### src/rtl/burst_pkg.sv
// Shared types and constants for the cache-line to memory-burst adaptor.
// Holds the FSM state encoding and the beat-count geometry of one line.
package burst_pkg;

    // Beats per cache line and the width of the beat index.
    localparam int BEATS      = 4;
    localparam int BEAT_IDX_W = $clog2(BEATS);

    typedef logic [BEAT_IDX_W-1:0] beat_idx_t;

    localparam beat_idx_t LAST_BEAT = beat_idx_t'(BEATS - 1);

    // Line transfer states.
    typedef enum logic [1:0] {
        IDLE     = 2'd0,
        RD_BURST = 2'd1,
        WR_BURST = 2'd2,
        DONE     = 2'd3
    } burst_state_t;

endpackage

### src/rtl/cacheline_burst_adaptor.sv
// Converts cache line read/write requests into fixed-length memory bursts.
// Every output is registered; read data becomes visible only once complete.
module cacheline_burst_adaptor
    import burst_pkg::*;
#(
    parameter int LINE_WIDTH  = 256,
    parameter int BURST_WIDTH = 64
) (
    input  logic                   clk,
    input  logic                   rst_n,
    input  logic [LINE_WIDTH-1:0]  line_i,
    output logic [LINE_WIDTH-1:0]  line_o,
    input  logic [31:0]            address_i,
    input  logic                   read_i,
    input  logic                   write_i,
    output logic                   resp_o,
    input  logic [BURST_WIDTH-1:0] burst_i,
    output logic [BURST_WIDTH-1:0] burst_o,
    output logic [31:0]            address_o,
    output logic                   read_o,
    output logic                   write_o,
    input  logic                   resp_i
);

    // Line-aligned address mask (32-byte lines).
    localparam logic [31:0] ADDR_MASK = 32'hFFFF_FFE0;

    burst_state_t          r_state;
    burst_state_t          w_state;
    beat_idx_t             r_cnt;
    beat_idx_t             w_cnt;
    beat_idx_t             w_cnt_inc;
    logic                  r_last;
    logic [LINE_WIDTH-1:0] r_wr_line;
    logic [LINE_WIDTH-1:0] w_wr_line;
    logic [LINE_WIDTH-1:0] r_rd_line;
    logic [LINE_WIDTH-1:0] w_rd_line;
    logic [LINE_WIDTH-1:0] w_line;
    logic [31:0]           w_addr;
    logic                  w_read;
    logic                  w_write;
    logic                  w_resp;
    logic [BURST_WIDTH-1:0] w_burst;

    assign w_cnt_inc = r_cnt + 1'b1;
    assign r_last    = (r_cnt == LAST_BEAT);

    // Next-state and next-output decode for the transfer FSM.
    always_comb begin
        w_state   = r_state;
        w_cnt     = r_cnt;
        w_wr_line = r_wr_line;
        w_rd_line = r_rd_line;
        w_line    = line_o;
        w_addr    = address_o;
        w_read    = read_o;
        w_write   = write_o;
        w_resp    = 1'b0;
        w_burst   = burst_o;
        unique case (r_state)
            IDLE: begin
                if (write_i) begin
                    w_state   = WR_BURST;
                    w_cnt     = '0;
                    w_addr    = address_i & ADDR_MASK;
                    w_write   = 1'b1;
                    w_wr_line = line_i;
                    w_burst   = line_i[BURST_WIDTH-1:0];
                end else if (read_i) begin
                    w_state = RD_BURST;
                    w_cnt   = '0;
                    w_addr  = address_i & ADDR_MASK;
                    w_read  = 1'b1;
                end
            end
            RD_BURST: begin
                if (resp_i) begin
                    w_rd_line[int'(r_cnt)*BURST_WIDTH +: BURST_WIDTH] = burst_i;
                    if (r_last) begin
                        w_state = DONE;
                        w_read  = 1'b0;
                        w_resp  = 1'b1;
                        w_line  = w_rd_line;
                    end else begin
                        w_cnt = w_cnt_inc;
                    end
                end
            end
            WR_BURST: begin
                if (resp_i) begin
                    if (r_last) begin
                        w_state = DONE;
                        w_write = 1'b0;
                        w_resp  = 1'b1;
                        w_burst = '0;
                    end else begin
                        w_cnt   = w_cnt_inc;
                        w_burst = r_wr_line[int'(w_cnt_inc)*BURST_WIDTH +: BURST_WIDTH];
                    end
                end
            end
            DONE: begin
                w_state = IDLE;
                w_cnt   = '0;
            end
            default: begin
                w_state = IDLE;
                w_cnt   = '0;
            end
        endcase
    end

    // State, counter, line buffers and registered outputs.
    always_ff @(posedge clk or negedge rst_n) begin
        if (!rst_n) begin
            r_state   <= IDLE;
            r_cnt     <= '0;
            r_wr_line <= '0;
            r_rd_line <= '0;
            line_o    <= '0;
            address_o <= '0;
            read_o    <= 1'b0;
            write_o   <= 1'b0;
            resp_o    <= 1'b0;
            burst_o   <= '0;
        end else begin
            r_state   <= w_state;
            r_cnt     <= w_cnt;
            r_wr_line <= w_wr_line;
            r_rd_line <= w_rd_line;
            line_o    <= w_line;
            address_o <= w_addr;
            read_o    <= w_read;
            write_o   <= w_write;
            resp_o    <= w_resp;
            burst_o   <= w_burst;
        end
    end

endmodule

### config.mk
export PLATFORM = asap7
export DESIGN_NAME = cacheline_burst_adaptor
export DESIGN_NICKNAME = d
export VERILOG_FILES = /design/src/rtl/burst_pkg.sv /design/src/rtl/cacheline_burst_adaptor.sv
export SDC_FILE = /design/constraint.sdc
export NUM_CORES = 2
export LEC_CHECK = 0
export BUFFER_PORTS_ARGS = -buffer_cell BUFx2_ASAP7_75t_R
export CAP_MARGIN = 25
export CORE_MARGIN = 1
export CORE_UTILIZATION = 50
export CORNER = BC
export CTS_CLUSTER_DIAMETER = 15
export DETAILED_ROUTE_END_ITERATION = 8
export GPL_ROUTABILITY_DRIVEN = 0
export PLACE_DENSITY_LB_ADDON = 0.05
export SLEW_MARGIN = 30
export SYNTH_ARGS = -nofsm -noshare
export SYNTH_HDL_FRONTEND = slang
export SYNTH_SLANG_ARGS = --single-unit
export TNS_END_PERCENT = 5
### constraint.sdc
# times in ps, capacitances in fF
create_clock -name clk -period 220 [get_ports clk]
set_input_delay 44 -clock clk [delete_from_list [all_inputs] [get_ports clk]]
set_output_delay 44 -clock clk [all_outputs]
set_load 1 [all_outputs]
### asap7_excerpts/config.mk
# Some lines of asap7/config.mk
# The design's config.mk overrides what is set with ?=.
export DONT_USE_CELLS          = *x1p*_ASAP7* *xp*_ASAP7*
export DONT_USE_CELLS          += SDF* ICG*
export IO_PLACER_H             ?= M4
export IO_PLACER_V             ?= M5
export PLACE_DENSITY ?= 0.60
export MIN_ROUTING_LAYER       ?= M2
export MIN_CLK_ROUTING_LAYER   ?= M4
export MAX_ROUTING_LAYER       ?= M7
### asap7_excerpts/tech.lef
# Some lines of asap7/lef/asap7_tech_1x_201209.lef
LAYER M2
  TYPE ROUTING ;
  DIRECTION HORIZONTAL ;
  WIDTH 0.018 ;
  PITCH 0.045 0.036 ;
END M2
LAYER M3
  TYPE ROUTING ;
  DIRECTION VERTICAL ;
  PITCH 0.036 ;
  WIDTH 0.018 ;
END M3
LAYER M4
  TYPE ROUTING ;
  DIRECTION HORIZONTAL ;
  PITCH 0.048 ;
  WIDTH 0.024 ;
END M4
LAYER M5
  TYPE ROUTING ;
  DIRECTION VERTICAL ;
  PITCH 0.048 ;
  WIDTH 0.024 ;
END M5
LAYER M6
  TYPE ROUTING ;
  DIRECTION HORIZONTAL ;
  PITCH 0.064 ;
  WIDTH 0.032 ;
END M6
LAYER M7
  TYPE ROUTING ;
  DIRECTION VERTICAL ;
  PITCH 0.064 ;
  WIDTH 0.032 ;
  TYPE ROUTING ;
  DIRECTION VERTICAL ;
END M7
# Some lines of asap7/lef/asap7sc7p5t_28_R_1x_220121a.lef
SITE asap7sc7p5t
  CLASS CORE ;
  SIZE 0.054 BY 0.270 ;
END asap7sc7p5t
### asap7_excerpts/setRC.tcl
# Some lines of asap7/setRC.tcl
# Resistance in kohm and capacitance in fF, per um of wire. Final timing uses extracted values instead.
set_layer_rc -layer M2 -resistance 4.62311E-02 -capacitance 1.84542E-01
set_layer_rc -layer M3 -resistance 3.63251E-02 -capacitance 1.53955E-01
set_layer_rc -layer M4 -resistance 2.03083E-02 -capacitance 1.89434E-01
set_layer_rc -layer M5 -resistance 1.93005E-02 -capacitance 1.71593E-01
set_layer_rc -layer M6 -resistance 1.18619E-02 -capacitance 1.76146E-01
set_layer_rc -layer M7 -resistance 1.25311E-02 -capacitance 1.47030E-01
set_wire_rc -signal -resistance 3.23151E-02 -capacitance 1.73323E-01
set_wire_rc -clock -resistance 5.13971E-02 -capacitance 1.44549E-01
### asap7_excerpts/cells.lib
/* Parts of the Liberty data used for synthesis and timing (excerpt, values as in the source). It
   holds, for a selection of cell families, the type with the most instances after synthesis. It
   also covers part of the worst setup path after synthesis. Delay tables are given for some arcs of
   that path, cut to the rows and columns near its slews and loads. Of an arc's conditions, only
   those that set its delay on the path are kept. The other tables are samples, cut to their first
   index points. All files have the units and conditions of the first. Other cells, attributes and
   tables are omitted. */
/* asap7/lib/NLDM/asap7sc7p5t_AO_RVT_FF_nldm_211120.lib.gz */
library (asap7sc7p5t_AO_RVT_FF_nldm_211120) {
  delay_model : table_lookup;
  capacitive_load_unit (1,ff);
  leakage_power_unit : "1pW";
  time_unit : "1ps";
  voltage_unit : "1V";
  input_threshold_pct_fall : 50;
  input_threshold_pct_rise : 50;
  nom_temperature : 0;
  nom_voltage : 0.77;
  output_threshold_pct_fall : 50;
  output_threshold_pct_rise : 50;
  slew_lower_threshold_pct_fall : 10;
  slew_lower_threshold_pct_rise : 10;
  slew_upper_threshold_pct_fall : 90;
  slew_upper_threshold_pct_rise : 90;
  operating_conditions (PVT_0P77V_0C) {
    process : 1;
    temperature : 0;
    voltage : 0.77;
  }
  lu_table_template (delay_template_7x7_x1) {
    variable_1 : input_net_transition;
    variable_2 : total_output_net_capacitance;
  }
  cell (AO21x1_ASAP7_75t_R) {
    area : 0.08748;
    leakage_power () {
      value : 82.0151;
    }
    pin (Y) {
      direction : output;
      function : "(A1 * A2) + (B)";
      max_capacitance : 46.08;
      timing () {
        related_pin : "B";
        timing_sense : positive_unate;
        timing_type : combinational;
        when : "(!A1 * A2)";
        cell_rise (delay_template_7x7_x1) {
          index_1 ("10, 20");
          index_2 ("0.72, 1.44");
          values ( \
            "11.8318, 13.9384", \
            "13.9533, 16.1035" \
          );
        }
      }
    }
    pin (A1) {
      direction : input;
      capacitance : 0.620008;
    }
    pin (A2) {
      direction : input;
      capacitance : 0.634173;
    }
    pin (B) {
      direction : input;
      capacitance : 0.634463;
    }
  }
}
/* asap7/lib/NLDM/asap7sc7p5t_INVBUF_RVT_FF_nldm_220122.lib.gz */
library (asap7sc7p5t_INVBUF_RVT_FF_nldm_211120) {
  lu_table_template (delay_template_7x7_x1) {
    variable_1 : input_net_transition;
    variable_2 : total_output_net_capacitance;
  }
  cell (BUFx3_ASAP7_75t_R) {
    area : 0.08748;
    pin (Y) {
      direction : output;
      function : "A";
      max_capacitance : 92.16;
      timing () {
        related_pin : "A";
        timing_sense : positive_unate;
        timing_type : combinational;
        cell_rise (delay_template_7x7_x1) {
          index_1 ("20, 40");
          index_2 ("5.76, 11.52, 23.04");
          values ( \
            "20.3944, 25.6585, 35.9459", \
            "24.0605, 29.4169, 39.6587" \
          );
        }
      }
    }
    pin (A) {
      direction : input;
      capacitance : 0.693513;
    }
  }
  cell (INVx1_ASAP7_75t_R) {
    area : 0.04374;
    leakage_power () {
      value : 32.6162;
    }
    pin (Y) {
      direction : output;
      function : "!A";
      max_capacitance : 46.08;
      timing () {
        related_pin : "A";
        timing_sense : negative_unate;
        timing_type : combinational;
        cell_rise (delay_template_7x7_x1) {
          index_1 ("20, 40, 80");
          index_2 ("1.44, 2.88");
          values ( \
            "11.5546, 16.0743", \
            "15.3862, 21.4407", \
            "20.7902, 28.861" \
          );
        }
      }
    }
    pin (A) {
      direction : input;
      capacitance : 0.683716;
    }
  }
}
/* asap7/lib/NLDM/asap7sc7p5t_OA_RVT_FF_nldm_211120.lib.gz */
library (asap7sc7p5t_OA_RVT_FF_nldm_211120) {
  lu_table_template (delay_template_7x7_x1) {
    variable_1 : input_net_transition;
    variable_2 : total_output_net_capacitance;
  }
  cell (OA31x2_ASAP7_75t_R) {
    area : 0.2187;
    pin (Y) {
      direction : output;
      function : "(A1 * B1) + (A2 * B1) + (A3 * B1)";
      max_capacitance : 92.16;
      timing () {
        related_pin : "A2";
        timing_sense : positive_unate;
        timing_type : combinational;
        cell_rise (delay_template_7x7_x1) {
          index_1 ("5, 10");
          index_2 ("1.44, 2.88, 5.76");
          values ( \
            "19.4808, 22.2113, 26.7857", \
            "20.7572, 23.5001, 28.0835" \
          );
        }
      }
    }
    pin (A1) {
      direction : input;
      capacitance : 0.976859;
    }
    pin (A2) {
      direction : input;
      capacitance : 0.981166;
    }
    pin (A3) {
      direction : input;
      capacitance : 1.15869;
    }
    pin (B1) {
      direction : input;
      capacitance : 0.556164;
    }
  }
}
/* asap7/lib/NLDM/asap7sc7p5t_SIMPLE_RVT_FF_nldm_211120.lib.gz */
library (asap7sc7p5t_SIMPLE_RVT_FF_nldm_250407) {
  cell (NOR2x1_ASAP7_75t_R) {
    area : 0.08748;
    cell_leakage_power : 45.8729;
    leakage_power () {
      value : 45.8729;
    }
    pin (Y) {
      direction : output;
      function : "(!A * !B)";
      max_capacitance : 46.08;
    }
    pin (A) {
      direction : input;
      capacitance : 1.08944;
    }
    pin (B) {
      direction : input;
      capacitance : 1.10419;
    }
  }
}
/* asap7/lib/NLDM/asap7sc7p5t_SEQ_RVT_FF_nldm_220123.lib */
library (asap7sc7p5t_SEQ_RVT_FF_nldm_220123) {
  power_lut_template (passive_power_template_7x1) {
    variable_1 : input_transition_time;
  }
  cell (DFFASRHQNx1_ASAP7_75t_R) {
    area : 0.37908;
    leakage_power () {
      value : 190.671;
    }
    pin (QN) {
      direction : output;
      function : "IQN";
      max_capacitance : 46.08;
    }
    pin (CLK) {
      direction : input;
      capacitance : 0.503152;
      internal_power () {
        when : "(!D * !RESETN * !SETN * !QN)";
        rise_power (passive_power_template_7x1) {
          index_1 ("5, 10, 20");
          values ( \
            "0.3345, 0.32966, 0.324972" \
          );
        }
      }
    }
    pin (D) {
      direction : input;
      capacitance : 0.623429;
    }
    pin (RESETN) {
      direction : input;
      capacitance : 0.802909;
    }
    pin (SETN) {
      direction : input;
      capacitance : 1.16446;
    }
    ff (IQN,IQNN) {
      clear : "!SETN";
      clocked_on : "CLK";
      next_state : "!D";
      preset : "!RESETN";
    }
  }
}
; ---- Yosys cells after proc, flatten, opt, wreduce, memory -nomap -nowiden
; Cells that the tools add are included.
[op_classes]
reduce_logical = 14
n_shift = 3
n_eq_ne = 15
muxes = 27
add_sub_neg = 2
[op_table]
columns = cell, n
row1 = $bwmux 256, 1
row2 = $shift 64x33->256 const A, 1
row3 = $shiftx 256x9->64, 1
row4 = $shiftx 64x33->256, 1
row5 = $mux 64, 3
row6 = $pmux 64 s2, 1
row7 = $mux 32, 2
row8 = $neg 8->33, 1
row9 = $mux 2, 8
row10 = $ne 2x2->1 const B, 8
row11 = $pmux 2 s3, 2
row12 = $reduce_and 3->1, 4
row13 = $mux 1, 8
row14 = $eq 2x2->1 const B, 3
row15 = $reduce_and 2->1, 3
row16 = $reduce_bool 2->1, 3
row17 = $reduce_and 5->1, 1
row18 = $ne 2x1->1 const B, 2
row19 = $pmux 1 s2, 2
row20 = $reduce_and 4->1, 1
row21 = $ne 3x3->1 const B, 1
row22 = $add 2x1->2 const B, 1
row23 = $eq 2x1->1 const B, 1
row24 = $logic_not 2->1, 1
row25 = $reduce_or 2->1, 1
[totals]
inputBits = 357
output_inout_bits = 355
word_cells = 71
ff_bits = 871

; ---- Logic depth before layout (Yosys ltp)
[depth]
depth_word = 5
depth_mapped = 8
mapped_depth_nobuf = 4

; ---- Worst setup path before layout
; OpenSTA, ideal clock, no wires.
[synth_timing]
path_type = register to register
from = reg r_cnt[1]
to = reg burst_o[10]
setup_ps = 14.8
stages_incl_launch_ff = 7
setup_slack_ps = 27.8
path_buffers = 2
arrival_ps = 177.4
period_less_slack_ps = 192.2
t_required_ps = 205.2
cell_sequence = DFFASRHQNx1 INVx1 BUFx3 BUFx2 AND5x1 AO21x1 OA31x2
[synth_via]
elab_chain_len = 5
elab_cells_between_ends = 6
classes_between = add/sub (1) / eq/ne (1) / shift (1) / mux (3)
[synth_lines]
columns = item, line
row1 = "start, declared", cacheline_burst_adaptor.sv:30  ; beat_idx_t r_cnt;
row2 = "start signal, assigned", cacheline_burst_adaptor.sv:128  ; r_cnt <= w_cnt;
row3 = $add 2x1->2, cacheline_burst_adaptor.sv:45  ; assign w_cnt_inc = r_cnt + 1'b1;
row4 = $shiftx 256x9->64, cacheline_burst_adaptor.sv:98  ; w_burst = r_wr_line[int'(w_cnt_inc)*BURST_WIDTH +: BURST_WIDTH];
row5 = $mux 64 (*), cacheline_burst_adaptor.sv:91  ; if (r_last) begin
row6 = $mux 64 (*), cacheline_burst_adaptor.sv:90  ; if (resp_i) begin
row7 = $pmux 64 s2 (*), cacheline_burst_adaptor.sv:60  ; unique case (r_state)
row8 = "end signal, assigned", cacheline_burst_adaptor.sv:136  ; burst_o <= w_burst;
row9 = "end, declared", cacheline_burst_adaptor.sv:18  ; output logic [BURST_WIDTH-1:0] burst_o,
; Mark *: on every way between the ends. The rest lies on a longest branch, timed or not. The select of a mux whose other input is x is not followed.
; A chain may end at the register's enable or synchronous reset.

; ---- Worst setup path in the final report
[layout_timing]
from = reg r_cnt[1]
to = reg line_o[61]
[layout_via]
elab_chain_len = 3
elab_cells_between_ends = 6
classes_between = add/sub (1) / eq/ne (1) / shift (2) / mux (1) / reduce/logical (1)
[layout_lines]
columns = item, line
row1 = $neg 8->33, cacheline_burst_adaptor.sv:78  ; w_rd_line[int'(r_cnt)*BURST_WIDTH +: BURST_WIDTH] = burst_i;
row2 = $shiftx 64x33->256 or $shift 64x33->256 (tied branches), cacheline_burst_adaptor.sv:78
row3 = $bwmux 256, cacheline_burst_adaptor.sv:78
row4 = "end signal, assigned", cacheline_burst_adaptor.sv:131  ; line_o <= w_line;
row5 = "end, declared", cacheline_burst_adaptor.sv:12  ; output logic [LINE_WIDTH-1:0] line_o,
; Several ways; a longest one is shown, not always the timed one.

; ---- The excerpt's cells in the synthesized netlist
[synth_cells_by_type]
columns = cell, n, area_um2
row1 = DFFASRHQNx1, 738, 279.761
row2 = AO21x1, 534, 46.714
row3 = INVx1, 467, 20.427
row4 = NOR2x1, 411, 35.954
row5 = OA31x2, 55, 12.028
row6 = BUFx3, 53, 4.636
row7 = types not in the excerpt (24), 950, 94.989
row8 = all cells, 3208, 494.510

; ---- Slew, load and delay along the worst setup path after synthesis
; OpenSTA, ideal clock, no wires.
[synth_launch]
path_type = register to register
launch_clk_at_ps = 0.0
[synth_arcs]
columns = cell, pins, edge_in_out, input_transition_ps, fanout, load_fF, arc_delay_ps
row1 = DFFASRHQNx1, CLK->QN, rise->fall, 0.0, 7, 5.69, 54.6
row2 = INVx1, A->Y, fall->rise, 40.2, 4, 2.41, 19.5
row3 = BUFx3, A->Y, rise->rise, 24.0, 10, 5.81, 21.2
row4 = BUFx2, A->Y, rise->rise, 15.1, 10, 5.64, 22.0
row5 = AND5x1, A->Y, rise->rise, 19.7, 1, 0.63, 28.1
row6 = AO21x1, B->Y, rise->rise, 11.8, 1, 0.97, 12.9
row7 = OA31x2, A2->Y, rise->rise, 9.5, 1, 0.62, 19.1
[synth_capture]
arrival_ps = 177.4
t_required_ps = 205.2
setup_slack_ps = 27.8

==> reports/results.ini <==
[run_status]
run_status=complete, no violations

[worst_setup_path]
worstPathArrival_ps=280
worstPathMaxFanout=39
reg2reg_slack_ps=1
worst-endpoint-required_ps=281
timing.rr.start=r_cnt[1]$_DFFE_PN0P_
crit_path_start_kind=flop
crit_type=reg -> reg
setup.worst_path.end_class=flop
ff2ff_path_depth=5
rr_endpoint=line_o[61]$_DFFE_PN0P_

[timing]
final_max_slew_viol_count=0
final.period_utilization=0.996
hold_viol=0
timing.max_slew.rel_slack=0.426
clock.fmax_mhz=4570
fin_crit_ps=219
setup_viol=0
timing.hold.ws_ps=5.04
timing.clock.skew_ps=8.13
unrepaired_setup_endpoints_after_global_routing=true
worstMarginPinSlew_ps=184
postLayoutSetupSlackWorst_ps=0.976

[synthesis]
largest_family_of_logic_cells_by_synthesized_area=compound AO/OA/AOI/OAI gates
postSynthAreaPerCell_um2=0.154
synthDominantAreaCellType=DFFASRHQNx1
synth-main-ff-cell=DFFASRHQNx1
synth_top_area_frac=0.566
synth-compound-area-share=0.196
post_synth_fa_ha_maj_area_fraction=0
netlist_area_um2=495
synth_xor_xnor_area_share=0
synth_simple_gate_area_share=0.152
synth-seq-area-share=0.566
post_synth_main_area_contributors=DFFASRHQNx1 57%, AO21x1 9.4%, NOR2x1 7.3%, NAND2x1 4.4%, INVx1 4.1%
synthesis.yosys.warnings=1
synth-async-reset-ratio=1.00
ys_ff_latch=738
ys_types=30
syn_inst_count=3208

[clocking]
ctsHtreeMaxLevel=2
tritoncts=built
clock_latency_of_the_later_clocked_register_in_the_worst_skew_pair_ps=78
clk_sink_count=738
clk_pin_slew_ps=15
cts_inserted_buffers=39
clockRootBuffer=BUFx8
clockBufferDepth=3

[placement]
dp_worst_setup_slack_ps=2.10
place_hpwl_um=8950
placed_instance_area_um2=583
io_buffer_count=701

[finish]
fillers=5176
fin_nets=5744
final_design_area_no_fill_um2=658
core_utilization_of_the_finished_layout=0.670
synthToLayoutAreaGrowth_pct=33.0
antennaDiodeCount=0
layout-drive-gt1-share=0.370

[floorplanning]
dieWidth_um=33.4
floorplan.initialDensity=0.503
number_of_core_rows=116
die_area_mm2=0.00112
fp.dieH_um=33.4
top_level_ports=712
core_area_um2=983

[power_and_ir_drop]
share_comb_of_total_power=0.428
vdd_drop_max_v=0.0152
share_seq_of_total_power=0.405
power.switching_uw=7500
power.density_cell_area_mw_per_mm2=33700
internal_power_uw=14700
static-leakage-power_uw=0.335
netSwitchingFraction=0.338
power_frac_clock=0.167

[detailed_routing]
route.top_layer_used=M7
wl_m3_um=6320
m4_wirelength_um=1840
drc=0
via_count=38800
finalWirelength_um=13000
antenna_violating_nets_post_route=0
routedWlPerCell_um=2.28
avgViaCountPerCell=6.79
first_iter_violations=900
drt_pre_antenna_iters=4
routedLengthm2_um=4260

[min_path]
hold_end=r_wr_line[215]$_DFFE_PN0P_
whs_path_depth=4
min_path_type=in -> reg
hold_start=line_i[215]

[global_routing]
grt_start_max_net_pins=91
globalRouteTotalUtil=0.136
grt_pass1_vias=35100
global_route_wire_length_before_repair_um=19500
overflow=0

[run]
maxCapViolCount=0

==> state kept, by name, indices dropped and copies added (netlist names) <==
register,flops
resp_o,1
read_o,1
write_o,1
line_o,256
r_rd_line,192
burst_o,64
address_o,27
r_wr_line,192
r_state,2
r_cnt,2
==> logic make-up after synthesis <==
family / Yosys count
compound gates: 929
buf+inv: 723
flops: 738
simple gates: 816
other cells: 2
==> through the flow <==
| stage | cells | setup TNS [ps] | total power [µW] |
|---|---|---|---|
| finish | 5707 | 0 | 22200 |
| global route | 5707 | -2.63 | 22800 |
| CTS | 5688 | 0 | 22100 |
| detailed placement | 4826 | 0 | 17500 |
| global placement | 4826 | 0 | 17400 |
| floorplan | 3949 | 0 | 15600 |
==> timing repair <==
| item | in CTS | in global routing |
|---|---|---|
| cloned | 0 | 0 |
| hold buffers | 792 | 15 |
| endpoints found under the hold margin | 567 | 15 |
| setup endpoints to repair | 7 | 96 |
| pin swaps | 0 | 1 |
| resized for setup | 1 | 3 |
| setup buffers | 0 | 4 |
==> how the worst max path moves through the flow <==
stage                         endpoint              startpoint  depth (start not counted)  slack [ps]
6_report        line_o[61]$_DFFE_PN0P_    r_cnt[1]$_DFFE_PN0P_                          5           1
5_1_grt         line_o[63]$_DFFE_PN0P_    r_cnt[1]$_DFFE_PN0P_                          6          -1
4_1_cts        burst_o[21]$_DFFE_PN0P_  r_state[1]$_DFFE_PN0P_                          5           5
3_5_place_dp   burst_o[21]$_DFFE_PN0P_  r_state[1]$_DFFE_PN0P_                          5           2
3_3_place_gp   burst_o[22]$_DFFE_PN0P_  r_state[1]$_DFFE_PN0P_                          5           3
2_1_floorplan  burst_o[10]$_DFFE_PN0P_    r_cnt[1]$_DFFE_PN0P_                          6          28
==> power by group through the flow <==
stage | registers [µW] | clock network [µW] | logic [µW]
floorplan | 8950 | 0 | 6670
global placement | 9080 | 0 | 8370
detailed placement | 9090 | 0 | 8430
CTS | 8990 | 3730 | 9360
global route | 9080 | 3860 | 9900
finish | 8980 | 3700 | 9490
==> routing by layer <==
metal | track usage | vias up
M1 | - | 14000
M5 | 0.0340 | 8
M2 | 0.316 | 21300
M4 | 0.0488 | 513
M3 | 0.276 | 2905
M7 | 0 | -
M6 | 0 | 6
==> worst max-delay path, cell delays in order, from the launching register on <==
cell and delay (ps):
DFFASRHQNx1 58, NOR2x2 15, AND4x2 33, BUFx6f 21
BUFx24 23, OA21x2 27
==> cells in the final DEF, fill, tap and decap left out, types with 4 or more instances in the layout <==
master       netlist  final
AO222x2            8      8
BUFx6f            26     68
AND3x1             5      4
DFFASRHQNx1      738    738
OA31x2            55     55
BUFx8              0     13
AND5x1           123    120
BUFx2            161   1516
BUFx3             53     71
OA211x2           57     57
OAI21x1           76     76
BUFx12             0      4
AND2x2            11     11
AO21x1           534    533
TIEHIx1            1    738
OA21x2           132    132
INVx2              1      4
INVx1            467    464
NOR2x1           411    411
INVx3              0      5
OR3x1              9      9
AOI21x1           64     64
NAND2x1          251    249
BUFx16f            0     36
TIELOx1            1      5
==> cells in the mapped netlist (2+ instances only) <==
library cell and n:
OA21x2 132, AND2x2 11, OAI21x1 76, BUFx4f 14, AOI21x1 64, NOR2x1 411
INVx1 467, NAND2x1 251, BUFx2 161, AND5x1 123, OA31x2 55, OA211x2 57
DFFASRHQNx1 738, AO21x1 534, AO222x2 8, AND3x1 5, OR2x2 2, AND4x1 2
BUFx6f 26, OR3x1 9, BUFx3 53
==> area by class of cell <==
type / count / area [µm²] / share of cell area
sequential: 738 / 280 / 0.425
clock buffer: 61 / 15.2 / 0.0232
tie: 743 / 32.5 / 0.0494
clock inverter: 9 / 0.729 / 0.00111
timing repair buffer: 1652 / 128 / 0.194
tap: 291 / 8.49 / 0.0129
inverter: 468 / 20.5 / 0.0312
multi-input combinational: 1745 / 173 / 0.263
Power figures use the tool's default switching activity.
